`config.mk`:
```
export PLATFORM = asap7
export DESIGN_NAME = rd_ptr_empty
export DESIGN_NICKNAME = d
export VERILOG_FILES = /design/src/rtl/async_fifo_pkg.sv /design/src/rtl/sync_2ff.sv /design/src/rtl/rd_ptr_empty.sv
export SDC_FILE = /design/constraint.sdc
export NUM_CORES = 1
export LEC_CHECK = 0
export BUFFER_PORTS_ARGS = -buffer_cell BUFx2_ASAP7_75t_R
export CORE_MARGIN = 1.5
export CORE_UTILIZATION = 28
export CORNER = BC
export CTS_CLUSTER_SIZE = 40
export DETAILED_ROUTE_END_ITERATION = 16
export GPL_ROUTABILITY_DRIVEN = 0
export HOLD_SLACK_MARGIN = 10.0
export SYNTH_ARGS = -nofsm -noshare
export SYNTH_HDL_FRONTEND = slang
export SYNTH_SLANG_ARGS = --single-unit
```
`constraint.sdc`:
```
# times in ps, capacitances in fF
create_clock -name clk -period 400 [get_ports clk]
set_clock_uncertainty 5 [all_clocks]
set_input_delay 20 -clock clk [delete_from_list [all_inputs] [get_ports clk]]
set_output_delay 20 -clock clk [all_outputs]
set_load 1 [all_outputs]
```
`src/rtl/async_fifo_pkg.sv`:
```
// Shared constants and pointer types for the async FIFO read and write sides.
package async_fifo_pkg;

    localparam int FIFO_AW = 3;

    typedef logic [FIFO_AW:0]   ptr_t;
    typedef logic [FIFO_AW-1:0] addr_t;

endpackage

```
`src/rtl/sync_2ff.sv`:
```
// Two-flop synchronizer for a Gray-coded pointer crossing into the local clock domain.
module sync_2ff #(
    parameter int W = 4
) (
    input  logic         clk,
    input  logic         resetb,
    input  logic [W-1:0] d,
    output logic [W-1:0] q
);

    logic [W-1:0] q_p0;

    // stage 0 may go metastable; stage 1 gives it a full cycle to settle
    always_ff @(posedge clk or negedge resetb) begin
        if (!resetb) begin
            q_p0 <= '0;
            q    <= '0;
        end else begin
            q_p0 <= d;
            q    <= q_p0;
        end
    end

endmodule

```
`src/rtl/rd_ptr_empty.sv`:
```
// Read-side pointer, empty flag, underflow pulse and pessimistic fill count for the async FIFO.
module rd_ptr_empty
    import async_fifo_pkg::*;
#(
    parameter int AW = FIFO_AW
) (
    input  logic          clk,
    input  logic          resetb,
    input  logic          rd_en,
    input  logic [AW:0]   wr_ptr_gray,
    output logic [AW:0]   rd_ptr_gray,
    output logic [AW-1:0] rd_addr,
    output logic          empty,
    output logic          underflow,
    output logic [AW:0]   rd_count
);

    localparam int PW = AW + 1;

    function automatic logic [PW-1:0] bin2gray(input logic [PW-1:0] b);
        return b ^ (b >> 1);
    endfunction

    function automatic logic [PW-1:0] gray2bin(input logic [PW-1:0] g);
        logic [PW-1:0] b;
        b[PW-1] = g[PW-1];
        for (int i = PW - 2; i >= 0; i--) begin
            b[i] = b[i+1] ^ g[i];
        end
        return b;
    endfunction

    logic [PW-1:0] wq2_gray;
    logic [PW-1:0] wq2_bin;
    logic [PW-1:0] rd_bin;
    logic [PW-1:0] rd_bin_next;
    logic [PW-1:0] rd_gray_next;
    logic          rd_inc;

    sync_2ff #(
        .W(PW)
    ) u_wq2_sync (
        .clk   (clk),
        .resetb(resetb),
        .d     (wr_ptr_gray),
        .q     (wq2_gray)
    );

    always_comb begin
        rd_inc       = rd_en & ~empty;
        rd_bin_next  = rd_bin + {{AW{1'b0}}, rd_inc};
        rd_gray_next = bin2gray(rd_bin_next);
        wq2_bin      = gray2bin(wq2_gray);
    end

    assign rd_addr = rd_bin[AW-1:0];

    // Empty is evaluated against the post-read pointer so draining the last
    // entry raises it on the very next edge; the lap bit keeps it exact across wraps.
    always_ff @(posedge clk or negedge resetb) begin
        if (!resetb) begin
            rd_bin      <= '0;
            rd_ptr_gray <= '0;
            empty       <= 1'b1;
            underflow   <= 1'b0;
            rd_count    <= '0;
        end else begin
            rd_bin      <= rd_bin_next;
            rd_ptr_gray <= rd_gray_next;
            empty       <= (rd_gray_next == wq2_gray);
            underflow   <= rd_en & empty;
            rd_count    <= wq2_bin - rd_bin_next;
        end
    end

endmodule

```
==> results of run 1 <==
metal layers:
layer	track usage (%)	part of all wire, %	vias up
M1	-	-	332
M2	6.25	40	472
M7	0	0	-
M5	0.990	1.7	0
M4	1.71	10	8
M3	5.68	47	35
M6	0	0	0
cell usage after synthesis, types with 2 or more instances:
cell type    number  area share (%)
INVx1            15             4.5
XNOR2x1           3             3.6
OA21x2            2             1.4
NOR2x1            2             1.2
DFFASRHQNx1      21              54
NAND2x1           2             1.2
XOR2x2            4             4.4
AND2x2            4             2.4
INVx2             2            0.80
XNOR2x2           9             9.9
OR2x2             3             1.8
AND5x2            2             4.0
state kept, by name, indices dropped and copies added, names as in the netlist:
signal,cells
u_wq2_sync.q_p0,4
rd_count,4
rd_bin,4
empty,1
underflow,1
rd_ptr_gray,3
u_wq2_sync.q,4
logic make-up after synthesis:
logic type,count (synthesis)
other cells,1
buf+inv,19
simple gates,16
xor+xnor,17
flops,21
fa+ha+maj,1
compound gates,6
final cells by class:
cell class	count	area, sq um	area share, %
sequential	21	7.96	39.4
multi-input combinational	40	5.72	28.3
timing repair buffer	38	2.77	13.7
tap	52	1.52	7.51
tie	21	0.919	4.55
inverter	18	0.860	4.26
clock buffer	4	0.452	2.24
worst paths after layout:
| check | start | to | depth (start not counted) |
|---|---|---|---|
| worst max-delay path | u_wq2_sync.q[1] | rd_count[2] | 6 |
| worst min-delay path | wr_ptr_gray[1] | u_wq2_sync.q_p0[1] | 4 |
| worst max register to register | u_wq2_sync.q[1] | rd_count[2] | 6 |
| worst min register to register | u_wq2_sync.q_p0[1] | u_wq2_sync.q[1] | 1 |
| max in group asynchronous | resetb | empty | 4 |
| min in group asynchronous | resetb | u_wq2_sync.q_p0[3] | 4 |
where the power goes:
| part | leakage, nW | switching [W] | internal [W] | total [W] |
|---|---|---|---|---|
| Clock | 0.359 | 0.0000258 | 0.0000271 | 0.0000529 |
| Combinational | 6.80 | 0.0000924 | 0.000126 | 0.000218 |
| Sequential | 2.47 | 0.0000206 | 0.000114 | 0.000135 |
| Total | 9.63 | 0.000139 | 0.000267 | 0.000406 |
critical path, stage by stage, from the launching register on:
cell         delay (ps)
DFFASRHQNx1          65
XNOR2x1              26
XNOR2x2              31
AND2x2               17
FAx1                 17
XNOR2x2              29
XNOR2x2              20
timing repair:
| item | CTS | global route |
|---|---|---|
| hold endpoints to repair | 26 | 1 |
| hold buffers | 18 | 1 |
| resized for setup | 0 | 0 |
through the flow:
step	total power [W]	area (sq um)	worst slack, ps
final	0.000406	20.2	176
after global routing	0.000422	20.2	169
after CTS	0.000410	20.1	175
after detailed placement	0.000355	18.4	180
after global placement	0.000353	18.4	185
after floorplan	0.000310	15.5	191
==> flow_metrics.py, run 1 <==
metrics = {
    "status": {
        "status": "completed",
    },
    "clock_tree": {
        "cts-htree-levels": 1,
        "cts_buffer_depth": 2,
        "numCtsBuffers": 3,
        "postCtsSetupBuffers": 0,
        "cts_tree": "built",
        "clk_latency_ps": 36,
        "numClockSinks": 21,
        "root_buffer": "BUFx2",
        "clkTransAtPathRegs_ps": 29,
    },
    "yosys": {
        "synth_ff_type": "DFFASRHQNx1",
        "async_flop_share_pct": 100,
        "synth_xor_area_share_pct": 19.0,
        "avgSynthCellArea_sq_um": 0.181,
        "yosys.area_share.simple_pct": 12.9,
        "synth-seq-cells": 21,
        "synthCells": 81,
        "ys_types": 24,
        "synth_adder_area_share_pct": 1.39,
        "syn_area_sq_um": 14.7,
        "synth-seq-area-share_pct": 54.3,
        "synth_compound_area_share_pct": 5.67,
        "synth_comb_area_leader": "XOR/XNOR gates",
        "yosys_warnings": 1,
    },
    "sta": {
        "grt_setup_unrepaired": "no",
        "max_slew.worst_pin.slew_ps": 69.7,
        "post-route-period-util_pct": 56.1,
        "relSlewSlack_pct": 78.2,
        "holdWs_ps": 11.6,
        "fin_crit_ps": 224,
        "maxSlewViolCount": 0,
        "setup_viol": 0,
        "tns_ps": 0,
        "hold_violations": 0,
        "max_freq_mhz": 4460,
    },
    "worst_setup_path": {
        "regToRegSetupSlack_ps": 176,
        "worstPathMaxFanout": 6,
        "arrival_ps": 242,
        "required_ps": 418,
        "end_kind": "register",
        "path_class": "reg2reg",
        "worst_setup_path_start_kind": "register",
    },
    "grt": {
        "grt_use_total_pct": 2.99,
        "grt_max_degree": 22,
        "grt-ovfl-total": 0,
        "grt_first_pass_wirelength_um": 382,
        "first_global_vias": 880,
    },
    "final_layout": {
        "layout_common_cells": "BUFx2, DFFASRHQNx1, TIEHIx1",
        "layout_commonest_cell": "BUFx2",
        "fin_util_pct": 40.1,
        "final_cells": 194,
        "nets": 151,
        "drive_above_1_share_pct": 50.7,
        "area_growth_pct": 37.8,
        "fillCellCount": 246,
        "diodes": 0,
    },
    "route": {
        "wl_m4_um": 24,
        "firstDrtPassIters": 3,
        "vias_per_cell": 4.37,
        "m2_length_um": 95,
        "wire_per_inst_um": 1.21,
        "drc": 0,
        "wl_m3_um": 110,
        "vias": 847,
        "postRouteAntennaNets": 0,
        "drtIter0Drc": 6,
        "drt-total-wl_um": 235,
    },
    "floorplan": {
        "start_util_pct": 29.1,
        "io_pins": 20,
        "core_area_sq_um": 50.4,
        "rows": 26,
        "die_height_um": 10.2,
        "die_x_um": 10.2,
        "dieArea_sq_um": 105,
    },
    "placement": {
        "place_hpwl_um": 176,
        "dp.cells": 171,
        "portBuffers": 19,
    },
    "power_and_ir_drop": {
        "p_leak_nw": 9.63,
        "cellPowerDensity_mw_per_mm2": 20100,
        "ir_drop_v": 0.00331,
    },
    "run": {
        "drv_cap": 0,
    },
    "min_path": {
        "min_path_type": "in2reg",
    },
}
(Power assumes the default switching activity.)
==> run 2, diff against run 1 <==
- clock period: 400 -> 230 ps (I/O delays scaled with it)
==> run 2 against run 1 <==
Against the previous run:
- combinational power rose by 74%
- largest power group unchanged
- maximum frequency up 5.3%
- non-clock buffer count is 4 higher
- global-route usage decreased by 0.076 points
- sequential share of layout area shrank 0.28 points
- utilization grew 0.29 points
- setup slack worse by 160 ps
- critical path type unchanged
- sequential cell count is the same
- critical endpoint unchanged
- register-to-register slack got worse by 160 ps
- count of clock-buffer cells in the layout unchanged
==> flow_metrics.py, run 2 (synthesized netlist as in run 1, its figures left out) <==
metrics = {
    "status": {
        "status": "completed",
    },
    "grt": {
        "first_global_vias": 866,
        "grt_first_pass_wirelength_um": 377,
        "use_m2_pct": 5.97,
        "grt.busiest_layer": "M2",
        "grt_max_degree": 22,
        "use_m3_pct": 5.84,
        "grt-ovfl-total": 0,
        "m4_usage_pct": 1.87,
        "grt_use_total_pct": 2.91,
    },
    "final_layout": {
        "layout_common_cells": "BUFx2, DFFASRHQNx1, TIEHIx1",
        "diodes": 0,
        "drive_above_1_share_pct": 52.1,
        "area_growth_pct": 38.8,
        "fin_util_pct": 40.3,
        "layout_commonest_cell": "BUFx2",
        "nets": 155,
    },
    "worst_setup_path": {
        "path_cells": "XNOR2x2 > XNOR2x2 > AND2x2 > FAx1 > XNOR2x2 > XNOR2x2",
        "arrival_ps": 232,
        "end_kind": "register",
        "startpoint": "u_wq2_sync.q[3]",
        "crit_slowest_cell": "DFFASRHQNx1",
        "worstPathMaxFanout": 6,
        "path_class": "reg2reg",
        "r2r-start": "u_wq2_sync.q[3]",
        "cpPeakStageDelay_ps": 52,
        "worst_setup_path_start_kind": "register",
        "required_ps": 249,
        "cpMostUsedCell": "XNOR2x2",
    },
    "placement": {
        "dp_slack_ps": 18.7,
        "place_hpwl_um": 172,
        "portBuffers": 19,
    },
    "route": {
        "firstDrtPassIters": 3,
        "drt-total-wl_um": 229,
        "postRouteAntennaNets": 0,
        "vias_per_cell": 4.27,
        "drtIter0Drc": 1,
        "vias": 845,
        "wire_per_inst_um": 1.16,
        "drc": 0,
    },
    "power_and_ir_drop": {
        "p_total_w": 0.000678,
        "p_clk_share_pct": 9.5,
        "p_int_w": 0.000442,
        "p_leak_nw": 9.64,
        "cellPowerDensity_mw_per_mm2": 33300,
        "power_switching_w": 0.000236,
        "swShare_pct": 34.8,
        "seq_power_share_pct": 34.6,
        "ir_drop_v": 0.00562,
        "pwr-share-comb_pct": 55.9,
    },
    "sta": {
        "max_slew.worst_pin.slew_ps": 69.7,
        "setup_slack_ps": 17.1,
        "relSlewSlack_pct": 78.2,
        "tns_ps": 0,
        "setup_viol": 0,
        "maxSlewViolCount": 0,
        "holdWs_ps": 11.8,
        "max_freq_mhz": 4700,
        "grt_setup_unrepaired": "no",
        "fin_crit_ps": 213,
        "post-route-period-util_pct": 92.6,
        "hold_violations": 0,
    },
    "clock_tree": {
        "clkTransAtPathRegs_ps": 25,
        "cts_tree": "built",
        "cts-resized-gates": 0,
        "root_buffer": "BUFx2",
        "clk_latency_ps": 34,
        "numClockSinks": 21,
        "cts_buffer_depth": 2,
        "cts-htree-levels": 1,
        "numCtsBuffers": 3,
    },
    "floorplan": {
        "core_area_sq_um": 50.4,
        "io_pins": 20,
        "die_x_um": 10.2,
        "start_util_pct": 29.1,
        "rows": 26,
        "die_height_um": 10.2,
        "dieArea_sq_um": 105,
    },
    "min_path": {
        "min_path_type": "in2async",
    },
    "run": {
        "drv_cap": 0,
    },
}
-- run 2: cell types whose count changed in the layout (fill, tap and decap cells not counted), sizes merged --
cell,previous run,this run
BUF,42,46
-- run 2: cell type report --
type / count / area (sq um)
Timing Repair Buffer: 42 / 3.08
Clock buffer: 4 / 0.292
Tap cell: 52 / 1.52
Multi-Input combinational cell: 40 / 5.72
Fill cell: 250 / 30.1
Tie cell: 21 / 0.919
Sequential cell: 21 / 7.96
Inverter: 18 / 0.860
-- run 2: metrics by stage --
stage | cell area, sq um | cells
after floorplan | 15.5 | 101
after global placement | 18.4 | 172
after detailed placement | 18.4 | 172
after CTS | 20.3 | 197
after global routing | 20.3 | 198
final | 20.3 | 198
-- run 2: power by group through the flow --
stage               combinational [W]   clock, W  sequential [W]
floorplan                    0.000303          0        0.000235
CTS                          0.000385  0.0000659        0.000235
global placement             0.000375          0        0.000238
finish                       0.000379  0.0000645        0.000234
global route                 0.000398  0.0000697        0.000237
detailed placement           0.000376          0        0.000239
-- run 2: worst paths after layout --
check	endpoint	slack, ps	depth (start not counted)
min in group clk	u_wq2_sync.q_p0[1]	16	5
max in group asynchronous	empty	172	4
setup / recovery	rd_count[2]	17	6
hold / removal	u_wq2_sync.q_p0[2]	12	4
hold reg to reg	u_wq2_sync.q[1]	27	1
setup reg to reg	rd_count[2]	17	6
-- run 2: worst max-delay path: cells and delay by family (launching register included) --
kind | cells | cell delay (ps)
XOR/XNOR | 4 | 112
adder cells (fa/ha/maj) | 1 | 17
flip-flops | 1 | 52
AND/OR/NAND/NOR | 1 | 17
-- run 2: routing by layer --
| layer | up-vias | wire length, um |
|---|---|---|
| M2 | 459 | 96 |
| M6 | 0 | 0 |
| M7 | - | 0 |
| M1 | 342 | - |
| M4 | 5 | 20 |
| M5 | 0 | 1 |
| M3 | 39 | 109 |
-- run 2: timing repair --
| action | CTS | global route |
|---|---|---|
| hold buffers | 21 | 1 |
| setup buffers | 0 | 0 |
| endpoints found under the hold margin | 28 | 1 |
==> run 3, diff against run 2 <==
- ABC_AREA: not set -> 1
==> run 3 against run 2 <==
Against the previous run:
- sequential power rose by 2%
- final area rose by 14%
- critical path depth rose by 3
- total power rose by 10%
- final cell count rose by 17%
- count of clock-buffer cells in the layout did not move
- area after synthesis rose by 20%
- setup slack improved by 6.6 ps
- register-to-register slack improved by 7 ps
- non-clock buffer count did not move
- largest cell class is now multi-input combinational cells
- critical endpoint is now rd_count[3]
- die area rose by 14%
- utilization fell by 1.3 points
==> flow_metrics.py, run 3 <==
metrics = {
    "route": {
        "drc": 0,
        "drtIter0Drc": 9,
        "wire_per_inst_um": 1.18,
        "wl_m4_um": 17,
        "wl_m3_um": 136,
        "firstDrtPassIters": 2,
        "vias_per_cell": 4.42,
        "m2_length_um": 114,
        "postRouteAntennaNets": 0,
        "vias": 1025,
        "drt-total-wl_um": 274,
    },
    "floorplan": {
        "die_x_um": 10.9,
        "core_area_sq_um": 59.6,
        "die_height_um": 10.9,
        "start_util_pct": 29.4,
        "rows": 28,
        "io_pins": 20,
        "dieArea_sq_um": 119,
    },
    "sta": {
        "relSlewSlack_pct": 79.1,
        "maxSlewViolCount": 0,
        "post-route-period-util_pct": 89.7,
        "fin_crit_ps": 206,
        "max_freq_mhz": 4850,
        "tns_ps": 0,
        "hold_violations": 0,
        "setup_viol": 0,
        "grt_setup_unrepaired": "no",
        "max_slew.worst_pin.slew_ps": 66.8,
    },
    "final_layout": {
        "multi_input_area_sq_um": 8.12,
        "fillCellCount": 319,
        "area_growth_pct": 32.7,
        "layout_common_cells": "BUFx2, INVx1, DFFASRHQNx1, TIEHIx1, XOR2x2",
        "seq_area_sq_um": 7.96,
        "diodes": 0,
        "drive_above_1_share_pct": 42.6,
        "nets": 185,
        "fin_util_pct": 39.0,
        "layout_commonest_cell": "BUFx2",
        "final_area_sq_um": 23.2,
    },
    "grt": {
        "first_global_vias": 1021,
        "grt_first_pass_wirelength_um": 481,
        "grt_use_total_pct": 3.05,
        "grt_max_degree": 22,
        "grt-ovfl-total": 0,
    },
    "status": {
        "status": "completed",
    },
    "clock_tree": {
        "root_buffer": "BUFx2",
        "cts_buffer_depth": 2,
        "clk_latency_ps": 35,
        "postCtsSetupBuffers": 0,
        "cts-htree-levels": 1,
        "cts-resized-gates": 0,
        "cts.hold.buffers_added": 22,
        "clkTransAtPathRegs_ps": 27,
        "cts_tree": "built",
        "numCtsBuffers": 3,
        "numClockSinks": 21,
    },
    "power_and_ir_drop": {
        "p_int_w": 0.000420,
        "swShare_pct": 43.7,
        "power_switching_w": 0.000327,
        "ir_drop_v": 0.00546,
        "p_leak_nw": 11.0,
        "p_total_w": 0.000747,
        "seq_power_share_pct": 31.9,
        "pwr-share-comb_pct": 59.3,
        "cellPowerDensity_mw_per_mm2": 32100,
        "p_clk_share_pct": 8.9,
    },
    "worst_setup_path": {
        "path_cells": "NAND2x2 > NOR2x2 > NAND3x2 > NAND2x2 > AOI21x1 > NOR2x1 > INVx1 > OAI21x1 > NAND2x2",
        "cpPeakStageDelay_ps": 57,
        "worst_setup_path_start_kind": "register",
        "path_class": "reg2reg",
        "worstPathMaxFanout": 5,
        "crit_buf_inv": 1,
        "cpMostUsedCell": "NAND2x2",
        "end_kind": "register",
        "crit_slowest_cell": "DFFASRHQNx1",
        "arrival_ps": 226,
        "cpLargestDelayFamily": "simple AND/OR/NAND/NOR gates",
        "regToRegSetupSlack_ps": 24,
        "required_ps": 249,
    },
    "yosys": {
        "synth_ff_type": "DFFASRHQNx1",
        "ys_types": 22,
        "syn_area_sq_um": 17.5,
        "synth-seq-area-share_pct": 45.5,
        "post-synth-top-area-fraction_pct": 45.5,
        "async_flop_share_pct": 100,
        "synthCells": 111,
        "synth_most_common_cell": "INVx1",
        "synth_area_leader_cell": "DFFASRHQNx1",
        "synth-seq-cells": 21,
        "yosys_warnings": 1,
        "ys_top_cells_by_area": "DFFASRHQNx1, XOR2x2, INVx1, OAI21x1, NOR2x2",
        "avgSynthCellArea_sq_um": 0.158,
        "synth_common_cells": "INVx1, DFFASRHQNx1, XOR2x2",
    },
    "placement": {
        "place_hpwl_um": 223,
        "placedInstanceArea_sq_um": 21.3,
        "portBuffers": 19,
    },
    "run": {
        "drv_cap": 0,
    },
    "min_path": {
        "min_path_type": "in2async",
    },
}
-- run 3: worst paths after layout --
path / start / end / depth (start not counted)
max reg2reg: empty / rd_count[3] / 9
max in group asynchronous: resetb / empty / 4
min in group clk: wr_ptr_gray[1] / u_wq2_sync.q_p0[1] / 5
min reg2reg: u_wq2_sync.q_p0[3] / u_wq2_sync.q[3] / 1
min: resetb / rd_bin[3] / 4
max: empty / rd_count[3] / 9
-- run 3: metrics by stage --
stage,instances,worst slack [ps],hold slack (ps)
floorplan,131,33.3,-19.3
global placement,206,28.1,7.57
detailed placement,206,25.7,7.66
CTS,232,23.6,11.3
global route,232,13.7,11.6
finish,232,23.7,10.0
-- run 3: power by group through the flow --
stage	Clock, W	Combinational [W]	Sequential, W
final	0.0000662	0.000443	0.000238
after global routing	0.0000706	0.000467	0.000242
after CTS	0.0000668	0.000450	0.000238
after detailed placement	0	0.000440	0.000243
after global placement	0	0.000439	0.000242
after floorplan	0	0.000377	0.000232
-- run 3: layout make-up --
| type | count | share of cell area [%] |
|---|---|---|
| tie | 21 | 3.95 |
| timing repair buffer | 42 | 13.2 |
| sequential | 21 | 34.3 |
| multi-input combinational | 61 | 34.9 |
| clock buffer | 4 | 1.25 |
| tap | 56 | 7.03 |
| inverter | 27 | 5.33 |
-- run 3: cells by family (layout without fill, tap and decap cells) --
group                      after synthesis  count (layout)  share of synthesized area, %
AOI/OAI and AO/OA                       14              14                          9.33
buffers and inverters                   28              73                          7.91
and+or+nand+nor                         34              34                          24.7
adders and majority gates                1               1                          1.17
other                                    1              21                         0.250
xor gates and xnor gates                12              12                          11.2
DFF                                     21              21                          45.5
-- run 3: worst reg2reg max path, delay by kind of cell (launching register included) --
family          cells  stage delay (ps)
buf+inv             1               12
simple gates        6               99
compound gates      2               23
flops               1               57
-- run 3: layer usage --
metal	GRT usage [%]	share of wire, %	vias to the layer above
M1	-	-	429
M2	6.66	42	556
M3	6.07	50	34
M4	1.36	6.2	6
M5	0.652	2.2	0
M6	0	0	0
M7	0	0	-
